<file path="config.mk">
export PLATFORM = ihp-sg13g2
export DESIGN_NAME = hazard_ctrl
export DESIGN_NICKNAME = d
export VERILOG_FILES = /design/src/rtl/hazard_ctrl.sv
export SDC_FILE = /design/constraint.sdc
export NUM_CORES = 1
export LEC_CHECK = 0
export BUFFER_PORTS_ARGS = -buffer_cell sg13g2_buf_2
export CORE_MARGIN = 20
export CORE_UTILIZATION = 44
export CTS_CLUSTER_SIZE = 7
export DETAILED_ROUTE_END_ITERATION = 12
export HOLD_SLACK_MARGIN = 0.06
export PLACE_DENSITY = 0.79
export SETUP_SLACK_MARGIN = 0.02
export SLEW_MARGIN = 20
export SYNTH_ARGS = -nofsm -noshare
export SYNTH_HDL_FRONTEND = slang
export SYNTH_SLANG_ARGS = --single-unit
</file>
<file path="constraint.sdc">
create_clock -name clk -period 2.8 [get_ports clk]
set_input_delay 0.28 -clock clk [delete_from_list [all_inputs] [get_ports clk]]
set_output_delay 0.28 -clock clk [all_outputs]
set_load 0.02 [all_outputs]
</file>
<file path="src/rtl/hazard_ctrl.sv">
// Load-use and control hazard controller for the fetch/decode/execute front end.
// Drives PC/IF-ID enables, IF-ID flush and ID-EX bubble injection, plus a stall counter.
module hazard_ctrl #(
    parameter int STALL_CYCLES = 1,
    parameter int FLUSH_CYCLES = 2
) (
    input  logic        clk,
    input  logic        rst,
    input  logic        id_valid,
    input  logic [2:0]  id_r1Num,
    input  logic        id_r1Used,
    input  logic [2:0]  id_r2Num,
    input  logic        id_r2Used,
    input  logic        id_halt,
    input  logic        ex_memReadEnable,
    input  logic        ex_regWriteEnable,
    input  logic [2:0]  ex_regWriteNum,
    input  logic        ex_branchTaken,
    output logic        pcWriteEnable,
    output logic        ifidWriteEnable,
    output logic        ifidFlush,
    output logic        idexBubble,
    output logic [1:0]  state,
    output logic [15:0] perfStall
);

    typedef enum logic [1:0] {
        ST_RUN   = 2'b00,
        ST_STALL = 2'b01,
        ST_FLUSH = 2'b10,
        ST_HALT  = 2'b11
    } state_e;

    localparam logic [2:0] STALL_INIT = 3'(STALL_CYCLES - 1);
    localparam logic [2:0] FLUSH_INIT = 3'(FLUSH_CYCLES - 1);

    state_e      state_q, state_d;
    logic [2:0]  cnt_q, cnt_d;
    logic [15:0] perf_q, perf_d;
    logic        hazard;
    logic        pc_wr, ifid_wr, ifid_flush, bubble;

    assign hazard = ex_memReadEnable & ex_regWriteEnable & id_valid &
                    ((id_r1Used & (id_r1Num == ex_regWriteNum)) |
                     (id_r2Used & (id_r2Num == ex_regWriteNum)));

    always_comb begin
        state_d    = state_q;
        cnt_d      = cnt_q;
        pc_wr      = 1'b0;
        ifid_wr    = 1'b0;
        ifid_flush = 1'b0;
        bubble     = 1'b0;
        unique case (state_q)
            ST_RUN: begin
                // Branch wins: the decode instruction is squashed, so its hazard/halt is moot.
                if (ex_branchTaken) begin
                    pc_wr      = 1'b1;
                    ifid_wr    = 1'b1;
                    ifid_flush = 1'b1;
                    bubble     = 1'b1;
                    if (FLUSH_CYCLES > 1) begin
                        state_d = ST_FLUSH;
                        cnt_d   = FLUSH_INIT;
                    end
                end else if (hazard) begin
                    bubble = 1'b1;
                    if (STALL_CYCLES > 1) begin
                        state_d = ST_STALL;
                        cnt_d   = STALL_INIT;
                    end
                end else if (id_halt && id_valid) begin
                    state_d = ST_HALT;
                end else begin
                    pc_wr   = 1'b1;
                    ifid_wr = 1'b1;
                end
            end
            ST_STALL: begin
                bubble = 1'b1;
                cnt_d  = cnt_q - 3'd1;
                if (cnt_q == 3'd1) state_d = ST_RUN;
            end
            ST_FLUSH: begin
                ifid_wr    = 1'b1;
                ifid_flush = 1'b1;
                bubble     = 1'b1;
                cnt_d      = cnt_q - 3'd1;
                if (cnt_q == 3'd1) state_d = ST_RUN;
            end
            default: begin
                bubble = 1'b1;
            end
        endcase

        perf_d = perf_q;
        if (!pc_wr && (state_q != ST_HALT) && (perf_q != 16'hFFFF)) perf_d = perf_q + 16'd1;
    end

    always_ff @(posedge clk) begin
        if (rst) begin
            state_q <= ST_RUN;
            cnt_q   <= 3'd0;
            perf_q  <= 16'd0;
        end else begin
            state_q <= state_d;
            cnt_q   <= cnt_d;
            perf_q  <= perf_d;
        end
    end

    // Reset drives a safe NOP-everything pattern straight to the outputs in the same cycle.
    always_comb begin
        pcWriteEnable   = rst ? 1'b0  : pc_wr;
        ifidWriteEnable = rst ? 1'b0  : ifid_wr;
        ifidFlush       = rst ? 1'b1  : ifid_flush;
        idexBubble      = rst ? 1'b1  : bubble;
        state           = rst ? 2'b00 : state_q;
        perfStall       = rst ? 16'd0 : perf_q;
    end

endmodule

</file>
==> impl_metrics.env, run 1 <==
export IMPL_pwr_share_seq_pct=63.8
export IMPL_place_area_um2=3095
export IMPL_max_stage_delay_ps=250
export IMPL_grt_max_degree=9
export IMPL_multiInputGateArea_um2=1415
export IMPL_drv_fanout=0
export IMPL_fin_util_pct=57.37
export IMPL_hold_class="input pin to register"
export IMPL_path_class="register to register"
export IMPL_crit_arrival_ps=1490
export IMPL_worst_slew_pin_slew_ps=271.8
export IMPL_critPathTopFamily="buffers and inverters"
export IMPL_drt_iter0_drc=35
export IMPL_wl_metal2_mm=2.969
export IMPL_clockPowerShare_pct=20.5
export IMPL_numCtsBuffers=5
export IMPL_hpwlAfterDp_mm=4.136
export IMPL_synth_cell_type_count=32
export IMPL_fin_nets=263
export IMPL_max_cap_violations=0
export IMPL_regArea_um2=1029
export IMPL_r2r_start="state_q[1]$_SDFFE_PP0P_"
export IMPL_combPwrFrac_pct=15.7
export IMPL_cts_resized=0
export IMPL_rsz0062_at_grt="false"
export IMPL_setup_slack_ps=1383
export IMPL_portBuffers=39
export IMPL_finalSetupViolCount=0
export IMPL_rows=19
export IMPL_required_ps=2880
export IMPL_wl_metal4_um=100
export IMPL_switchingPower_uw=141.0
export IMPL_leakagePower_uw=0.1568
export IMPL_r2r_cells=7
export IMPL_swShare_pct=20.89
export IMPL_dpl_worst_slack_ps=1343
export IMPL_internal_power_uw=533.7
export IMPL_cts_hold_buf=0
export IMPL_coreArea_um2=5550
export IMPL_clock_latency_ps=190
export IMPL_hold_viol_final=0
export IMPL_cts_htree_levels=2
export IMPL_fp_dieArea_um2=13810
export IMPL_r2r_end="perf_q[13]$_SDFFE_PP0P_"
export IMPL_pin_count=40
export IMPL_startpoint="state_q[1]$_SDFFE_PP0P_"
export IMPL_skew_ps=1.989
export IMPL_start_util_pct=47.63
export IMPL_die_h_um=117.5
export IMPL_grt_overflow_total=0
export IMPL_startpoint_type="register"
export IMPL_cts_sinks=21
export IMPL_seq_area_frac_synth_pct=38.92
export IMPL_avgViaCountPerCell=5.289
export IMPL_drt_pass1_iter_count=4
export IMPL_status="finished, final reports clean"
export IMPL_cts_max_path_buffers=2
export IMPL_track_usage_pct=5.196
export IMPL_syn_area_um2=2644
export IMPL_antennaDiodeCount=0
export IMPL_grt_antenna_before_repair=0
export IMPL_synthToLayoutAreaGrowth_pct=20.45
export IMPL_worst_path_stages=7
export IMPL_yosysWarnings=1
export IMPL_wl_metal3_mm=1.883
export IMPL_fin_crit_ps=1417
export IMPL_rrSetupSlack_ps=1380
export IMPL_cp_cell_sequence="buf_1 -> and2_1 -> nor3_1 -> a221oi_1 -> buf_1 -> nor3_1 -> mux2_1"
export IMPL_vdd_drop_max_mv=2.492
export IMPL_yosys_register_bits=21
export IMPL_tap_cells=0
export IMPL_drcViolationCount=0
export IMPL_cp_end_kind="register"
export IMPL_cts_setup_buffers=0
export IMPL_powerDensity_nw_per_um2=211.9
export IMPL_slew_violations=0
export IMPL_die_x_um=117.5
export IMPL_ant_nets=0
export IMPL_vias=1301
export IMPL_maxSlewHeadroom_pct=89.16
export IMPL_design_area_um2=3184
export IMPL_finalSetupTns_ps=0
export IMPL_gp_congestion=0.4825
export IMPL_fill_cells=328
export IMPL_critical_path_max_fanout=8
export IMPL_first_global_vias=1354
export IMPL_path_buf_inv=2
export IMPL_cts_tree="built"
export IMPL_wire_per_inst_um=20.13
export IMPL_syn_area_per_cell_um2=14.94
export IMPL_crit_path_end="perf_q[13]$_SDFFE_PP0P_"
export IMPL_period_share_pct=50.61
export IMPL_crit_slowest_cell="a221oi_1"
export IMPL_postSynthCellCount=177
export IMPL_max_freq_mhz=705.7
export IMPL_grt_pass1_wl_mm=8.121
export IMPL_report_power_total_uw=674.9
export IMPL_drive_above_1_share_pct=19.92
export IMPL_clk_pin_slew_ps=40
export IMPL_routed_wl_mm=4.952
export IMPL_root_buffer="buf_4"
## Yosys cell counts
master | count | share of area [%]
nor2_1 | 27 | 7.4
dfrbpq_1 | 21 | 39
mux2_1 | 14 | 9.6
nor3_1 | 13 | 4.5
inv_1 | 12 | 2.5
nor2b_1 | 12 | 4.1
a21oi_1 | 10 | 3.4
nand2_1 | 9 | 2.5
buf_4 | 5 | 2.7
nand4_1 | 5 | 2.1
o21ai_1 | 5 | 1.7
xnor2_1 | 5 | 2.7
nand3_1 | 4 | 1.4
nor4_1 | 4 | 1.6
or3_1 | 3 | 1.4
or4_1 | 3 | 1.6
xor2_1 | 3 | 1.6
a21o_1 | 2 | 0.96
a221oi_1 | 2 | 1.1
and2_1 | 2 | 0.69
and4_1 | 2 | 1.1
nor2_2 | 2 | 0.82
or2_1 | 2 | 0.69
or2_2 | 2 | 0.82
a22oi_1 | 1 | 0.41
buf_1 | 1 | 0.27
buf_2 | 1 | 0.34
buf_8 | 1 | 0.89
dlygate4sd2_1 | 1 | 0.55
nand2b_1 | 1 | 0.34
nor4_2 | 1 | 0.82
tiehi | 1 | 0.27
## power by group through the flow
stage / Clock, µW / Sequential (µW) / Combinational (µW)
floorplan: 0 / 433 / 84.6
global placement: 0 / 435 / 103
detailed placement: 0 / 436 / 105
CTS: 144 / 431 / 105
global route: 153 / 432 / 117
finish: 138 / 431 / 106
## worst min-delay path by stage
stage / start / end / depth (start not counted)
after floorplan: perf_q[15]$_SDFFE_PP0P_ / perf_q[15]$_SDFFE_PP0P_ / 2
after global placement: perf_q[15]$_SDFFE_PP0P_ / perf_q[15]$_SDFFE_PP0P_ / 2
after detailed placement: perf_q[15]$_SDFFE_PP0P_ / perf_q[15]$_SDFFE_PP0P_ / 2
after CTS: rst / perf_q[0]$_SDFFE_PP0P_ / 2
after global routing: rst / perf_q[0]$_SDFFE_PP0P_ / 2
final: rst / perf_q[0]$_SDFFE_PP0P_ / 2
## flip-flops by register name, summed over array words and instances, names as in the netlist
| register | count |
|---|---|
| cnt_q | 3 |
| perf_q | 16 |
| state_q | 2 |
## per-layer routing
metal / share of wire (%) / GRT usage (%) / vias up
Metal5: 0 / 0 / -
Metal4: 2.0 / 0 / 0
Metal3: 38 / 7.242 / 10
Metal2: 60 / 14.49 / 552
Metal1: - / - / 739
## per-stage QoR
stage / hold WS (ps) / instances
5_1_grt: 225.2 / 246
3_3_place_gp: 316.4 / 238
6_report: 238.4 / 246
4_1_cts: 233.3 / 246
3_5_place_dp: 321.9 / 238
2_1_floorplan: 295.7 / 197
## cells by family after synthesis
group	Yosys count	share of synthesized area, %
xor gates and xnor gates	8	4.393
DFF	21	38.92
muxes	14	9.609
buffers and inverters	21	7.275
and+or+nand+nor	92	31.92
AOI/OAI and AO/OA	20	7.617
other	1	0.2745
## cell type report
| cell class | count | share of cell area, % |
|---|---|---|
| clock inverters | 3 | 0.5128 |
| repair buffers | 50 | 13.62 |
| inverters | 12 | 2.051 |
| tie cells | 21 | 4.786 |
| flip-flops and latches | 21 | 32.31 |
| multi-input cells | 134 | 44.44 |
| clock buffers | 5 | 2.279 |
## placed cells by master (no fill, tap or decap), types with 9 or more instances in the layout
| master | n |
|---|---|
| mux2_1 | 14 |
| inv_1 | 15 |
| nor2b_1 | 12 |
| nand2_1 | 9 |
| buf_1 | 11 |
| buf_2 | 39 |
| tiehi | 21 |
| nor2_1 | 27 |
| dfrbpq_1 | 21 |
| nor3_1 | 13 |
| a21oi_1 | 10 |
Power figures use the tool's default switching activity.
==> run 2, diff against run 1 <==
--- a/config.mk
+++ b/config.mk
@@ -11,7 +11,7 @@
 export CTS_CLUSTER_SIZE = 7
 export DETAILED_ROUTE_END_ITERATION = 12
 export HOLD_SLACK_MARGIN = 0.06
-export PLACE_DENSITY = 0.79
+export PLACE_DENSITY = 0.81
 export SETUP_SLACK_MARGIN = 0.02
 export SLEW_MARGIN = 20
 export SYNTH_ARGS = -nofsm -noshare
==> constraint.sdc (replaced) <==
create_clock -name clk -period 1.2 [get_ports clk]
set_input_delay 0.12 -clock clk [delete_from_list [all_inputs] [get_ports clk]]
set_output_delay 0.12 -clock clk [all_outputs]
set_load 0.02 [all_outputs]
==> run 2 against run 1 <==
Net effect:
- the run now ends with setup timing unresolved
- via count grew 16%
- clock-buffer cell count is the same
- largest cell class unchanged
- die area is the same
- final area grew 13%
- combinational power grew to 3.4 times the previous value
- first-iteration DRC count grew 100%
- worst setup slack lost 1400 ps
- core utilization grew 7.7 points
- routed wire length grew 19%
- critical path depth is the same
- clock power grew 130%
- register-to-register slack lost 1400 ps
==> impl_metrics.env, run 2 (synthesized netlist as in run 1, its figures left out) <==
export IMPL_grt_antenna_before_repair=0
export IMPL_worst_slew_pin_slew_ps=207.8
export IMPL_max_freq_mhz=815.4
export IMPL_rrSetupSlack_ps=-30
export IMPL_skew_ps=1.338
export IMPL_fin_nets=291
export IMPL_powerDensity_nw_per_um2=467.4
export IMPL_max_cap_violations=0
export IMPL_synthToLayoutAreaGrowth_pct=36.65
export IMPL_regMostFlops="perf_q"
export IMPL_min_from="rst"
export IMPL_dpl_worst_slack_ps=-72.32
export IMPL_grt_overflow_total=0
export IMPL_rsz0062_at_grt="true"
export IMPL_root_buffer="buf_4"
export IMPL_grt_pass1_wl_mm=8.222
export IMPL_wl_metal4_um=344
export IMPL_period_share_pct=102.2
export IMPL_hpwlAfterDp_mm=4.419
export IMPL_required_ps=1280
export IMPL_die_x_um=117.5
export IMPL_cts_sinks=21
export IMPL_vias=1511
export IMPL_reg_top3="perf_q (16), cnt_q (3), state_q (2)"
export IMPL_tap_cells=0
export IMPL_avgViaCountPerCell=5.515
export IMPL_wl_metal3_mm=2.039
export IMPL_slew_violations=0
export IMPL_numCtsBuffers=5
export IMPL_vdd_drop_max_mv=2.755
export IMPL_ant_nets=0
export IMPL_critical_path_max_fanout=4
export IMPL_leakagePower_uw=0.1398
export IMPL_min_path_cells=4
export IMPL_final_cells=274
export IMPL_cts_hold_buf=0
export IMPL_clk_pin_slew_ps=40
export IMPL_coreArea_um2=5550
export IMPL_cp_end_kind="register"
export IMPL_crit_arrival_ps=1300
export IMPL_drive_above_1_share_pct=30.66
export IMPL_track_usage_pct=5.307
export IMPL_wire_per_inst_um=21.45
export IMPL_portBuffers=39
export IMPL_fp_dieArea_um2=13810
export IMPL_drcViolationCount=0
export IMPL_cts_max_path_buffers=2
export IMPL_clock_latency_ps=190
export IMPL_cts_htree_levels=2
export IMPL_drt_pass1_iter_count=4
export IMPL_cts_tree="built"
export IMPL_hold_viol_final=0
export IMPL_gp_congestion=0.4862
export IMPL_setup_slack_ps=-26.44
export IMPL_path_class="register to register"
export IMPL_maxSlewHeadroom_pct=91.71
export IMPL_mostFrequentLayoutCell="buf_2"
export IMPL_drt_iter0_drc=70
export IMPL_antennaDiodeCount=0
export IMPL_largest_reg_flops=16
export IMPL_drv_fanout=0
export IMPL_wl_metal2_mm=3.493
export IMPL_dp_cells=258
export IMPL_finalSetupViolCount=2
export IMPL_violations="setup timing"
export IMPL_rows=19
export IMPL_final_cell_mix="44 x buf_2, 28 x buf_1, 26 x nor2_1"
export IMPL_fin_crit_ps=1226
export IMPL_pin_count=40
export IMPL_r2r_start="state_q[0]$_SDFFE_PP0P_"
export IMPL_grt_max_degree=9
export IMPL_start_util_pct=47.63
export IMPL_startpoint_type="register"
export IMPL_routed_wl_mm=5.877
export IMPL_status="finished, violations left"
export IMPL_first_global_vias=1347
export IMPL_whs_endpoint="state_q[0]$_SDFFE_PP0P_"
export IMPL_die_h_um=117.5
export IMPL_r2r_end="perf_q[13]$_SDFFE_PP0P_"
export IMPL_r2r_cells=7
export IMPL_hold_class="input pin to register"
## run 2: changes by cell type in the layout (fill, tap and decap cells not counted), sizes merged
| cell | before | now |
|---|---|---|
| buf | 55 | 83 |
## run 2: routing by layer
| metal | part of all wire, % | vias up | track usage (%) |
|---|---|---|---|
| Metal1 | - | 795 | - |
| Metal4 | 5.9 | 0 | 0 |
| Metal5 | 0 | - | 0 |
| Metal2 | 59 | 671 | 14.97 |
| Metal3 | 35 | 45 | 7.268 |
## run 2: how the worst max path moves through the flow
stage                                  from                 endpoint
finish              state_q[0]$_SDFFE_PP0P_  perf_q[13]$_SDFFE_PP0P_
floorplan            perf_q[0]$_SDFFE_PP0P_  perf_q[11]$_SDFFE_PP0P_
global placement          ex_regWriteNum[1]   perf_q[3]$_SDFFE_PP0P_
CTS                 state_q[0]$_SDFFE_PP0P_  perf_q[13]$_SDFFE_PP0P_
detailed placement        ex_regWriteNum[2]   perf_q[3]$_SDFFE_PP0P_
global route        state_q[1]$_SDFFE_PP0P_  perf_q[13]$_SDFFE_PP0P_
## run 2: final cells by class
class                           count  area (µm²)
Timing Repair Buffer               78       743.9
Tie cell                           21       152.4
Sequential cell                    21        1045
Inverter                           12       65.32
Multi-Input combinational cell    134        1517
Fill cell                         289        1938
Clock buffer                        5       72.58
Clock inverter                      3       16.33
## run 2: power by group
part | switching, µW | internal [µW]
Clock | 157 | 161
Combinational | 191 | 174
Sequential | 17.0 | 988
## run 2: worst max-delay path, stage by stage (launching register included)
cell and delay (ps):
dfrbpq_2 210, buf_8 80, nor2_2 30, o21ai_1 90, buf_2 140, nand3_1 150
nor3_1 200, mux2_1 200
## run 2: stage by stage
| stage | power [µW] | area (µm²) | utilization (%) | setup TNS [ps] | hold slack (ps) |
|---|---|---|---|---|---|
| 5_1_grt | 1750 | 3612 | 65.09 | -610.9 | 258.1 |
| 3_5_place_dp | 1313 | 3284 | 59.17 | -290.5 | 319.8 |
| 6_report | 1689 | 3612 | 65.09 | -30.11 | 229.7 |
| 4_1_cts | 1639 | 3411 | 61.46 | 0 | 233.5 |
| 3_3_place_gp | 1305 | 3284 | 59.17 | -41.77 | 316.0 |
| 2_1_floorplan | 1207 | 2789 | - | 0 | 259.7 |
## run 2: timing repair
item | CTS | global route
setup buffers | 0 | 9
pin swaps | 3 | 9
gates resized for setup | 8 | 26
endpoints found under the setup margin | 13 | 18
hold endpoints to repair | 0 | 0
==> run 3, diff against run 2 <==
--- a/config.mk
+++ b/config.mk
@@ -5,13 +5,13 @@
 export SDC_FILE = /design/constraint.sdc
 export NUM_CORES = 1
 export LEC_CHECK = 0
-export BUFFER_PORTS_ARGS = -buffer_cell sg13g2_buf_2
 export CORE_MARGIN = 20
 export CORE_UTILIZATION = 44
 export CTS_CLUSTER_SIZE = 7
 export DETAILED_ROUTE_END_ITERATION = 12
+export DONT_BUFFER_PORTS = 1
 export HOLD_SLACK_MARGIN = 0.06
-export PLACE_DENSITY = 0.81
+export PLACE_DENSITY = 0.73
 export SETUP_SLACK_MARGIN = 0.02
 export SLEW_MARGIN = 20
 export SYNTH_ARGS = -nofsm -noshare
==> run 3 against run 2 <==
Net effect:
- the run now ends clean
- clock power up 3%
- sequential share of layout area is 4.3 points higher
- core utilization fell by 8.3 points
- hold slack worse by 150 ps
- sequential power barely moved
- clock skew increased by 4.3 ps
- via count decreased by 13%
- register-to-register slack better by 60 ps
- largest cell class unchanged
==> impl_metrics.env, run 3 (synthesized netlist as in run 1, its figures left out) <==
export IMPL_clk_pin_slew_ps=50
export IMPL_largest_reg_flops=16
export IMPL_critical_path_max_fanout=3
export IMPL_path_class="register to register"
export IMPL_track_usage_pct=5.130
export IMPL_place_area_um2=2854
export IMPL_routed_wl_mm=5.132
export IMPL_clockPowerShare_pct=20.5
export IMPL_cts_tree="built"
export IMPL_dpl_worst_slack_ps=16.56
export IMPL_fp_dieArea_um2=13810
export IMPL_root_buffer="buf_4"
export IMPL_max_cap_violations=0
export IMPL_drt_iter0_drc=38
export IMPL_regMostFlops="perf_q"
export IMPL_drive_above_1_share_pct=17.32
export IMPL_synthToLayoutAreaGrowth_pct=19.22
export IMPL_hpwlAfterDp_mm=3.876
export IMPL_avgViaCountPerCell=5.706
export IMPL_r2r_cells=6
export IMPL_slew_violations=0
export IMPL_die_x_um=117.5
export IMPL_crit_arrival_ps=1240
export IMPL_vdd_drop_max_mv=2.699
export IMPL_report_power_total_uw=1605
export IMPL_startpoint_type="register"
export IMPL_swShare_pct=20.67
export IMPL_period_share_pct=97.01
export IMPL_start_util_pct=47.63
export IMPL_r2r_start="perf_q[0]$_SDFFE_PP0P_"
export IMPL_mostFrequentLayoutCell="nor2_1"
export IMPL_grt_antenna_before_repair=0
export IMPL_pin_count=40
export IMPL_min_path_cells=2
export IMPL_coreArea_um2=5550
export IMPL_fill_cells=320
export IMPL_powerDensity_nw_per_um2=509.4
export IMPL_required_ps=1280
export IMPL_cts_htree_levels=2
export IMPL_internal_power_uw=1273
export IMPL_portBuffers=0
export IMPL_status="finished, final reports clean"
export IMPL_fin_crit_ps=1164
export IMPL_numCtsBuffers=5
export IMPL_skew_ps=5.656
export IMPL_first_global_vias=1283
export IMPL_cts_sinks=21
export IMPL_pwr_share_seq_pct=62.7
export IMPL_vias=1318
export IMPL_maxSlewHeadroom_pct=89.48
export IMPL_setup_slack_ps=35.88
export IMPL_hold_viol_final=0
export IMPL_grt_max_degree=37
export IMPL_grt_overflow_total=0
export IMPL_cts_max_path_buffers=2
export IMPL_finalSetupTns_ps=0
export IMPL_die_h_um=117.5
export IMPL_reg_top3="perf_q (16), cnt_q (3), state_q (2)"
export IMPL_ant_nets=0
export IMPL_tap_cells=0
export IMPL_switchingPower_uw=331.9
export IMPL_worst_slew_pin_slew_ps=263.8
export IMPL_wire_per_inst_um=22.22
export IMPL_drcViolationCount=0
export IMPL_fin_nets=248
export IMPL_finalSetupViolCount=0
export IMPL_antennaDiodeCount=0
export IMPL_gp_congestion=0.5103
export IMPL_min_from="ex_branchTaken"
export IMPL_clock_latency_ps=190
export IMPL_drt_pass1_iter_count=4
export IMPL_grt_pass1_wl_mm=7.862
export IMPL_final_cell_mix="26 x nor2_1, 24 x buf_1, 21 x tiehi"
export IMPL_combPwrFrac_pct=16.8
export IMPL_drv_fanout=0
export IMPL_design_area_um2=3152
export IMPL_cp_end_kind="register"
export IMPL_rsz0062_at_grt="true"
export IMPL_leakagePower_uw=0.1607
export IMPL_max_freq_mhz=859.0
export IMPL_rows=19
export IMPL_startpoint="perf_q[0]$_SDFFE_PP0P_"
export IMPL_hold_class="input pin to register"
-- run 3: layout make-up --
class                           count  area (µm²)  area share, %
Clock buffer                        5       72.58          2.303
Clock inverter                      3       16.33         0.5181
Inverter                           12       65.32          2.073
Multi-Input combinational cell    134        1475          46.80
Sequential cell                    21        1049          33.28
Tie cell                           21       152.4          4.836
Timing Repair Buffer               35       321.1          10.19
-- run 3: worst paths after layout --
path / to / slack [ps]
max: perf_q[5]$_SDFFE_PP0P_ / 40
max reg2reg: perf_q[5]$_SDFFE_PP0P_ / 40
min: cnt_q[2]$_SDFFE_PP0P_ / 80
min reg2reg: perf_q[15]$_SDFFE_PP0P_ / 320
-- run 3: power groups by stage --
stage	Sequential, µW	Clock (µW)	Combinational (µW)
3_3_place_gp	1010	0	234
2_1_floorplan	1010	0	197
5_1_grt	1010	363	298
6_report	1010	329	270
3_5_place_dp	1010	0	239
4_1_cts	1000	336	245
-- run 3: timing repair --
action,CTS,global route
hold buffers,1,0
setup buffers,0,12
pin swaps,0,10
resized for setup,3,23
hold endpoints to repair,5,0
setup endpoints to repair,3,18
-- run 3: stage by stage --
step	utilization, %	instances	hold WS [ps]
detailed placement	51.42	210	197.1
global route	56.78	231	77.27
CTS	53.51	219	73.40
global placement	51.42	210	190.1
finish	56.78	231	76.94
floorplan	-	197	259.7
-- run 3: routing by layer --
metal	share of wire (%)	GRT usage, %	wire length (µm)	vias up
Metal3	41	7.732	2101	17
Metal4	1.1	0	55	0
Metal1	-	-	-	714
Metal5	0	0	0	-
Metal2	58	13.53	2975	587
-- run 3: critical path: stages (launching register included) --
cell and delay (ps):
dfrbpq_2 190, nand4_1 170, buf_1 110, buf_1 70, or2_2 150, nor3_1 160
mux2_1 190
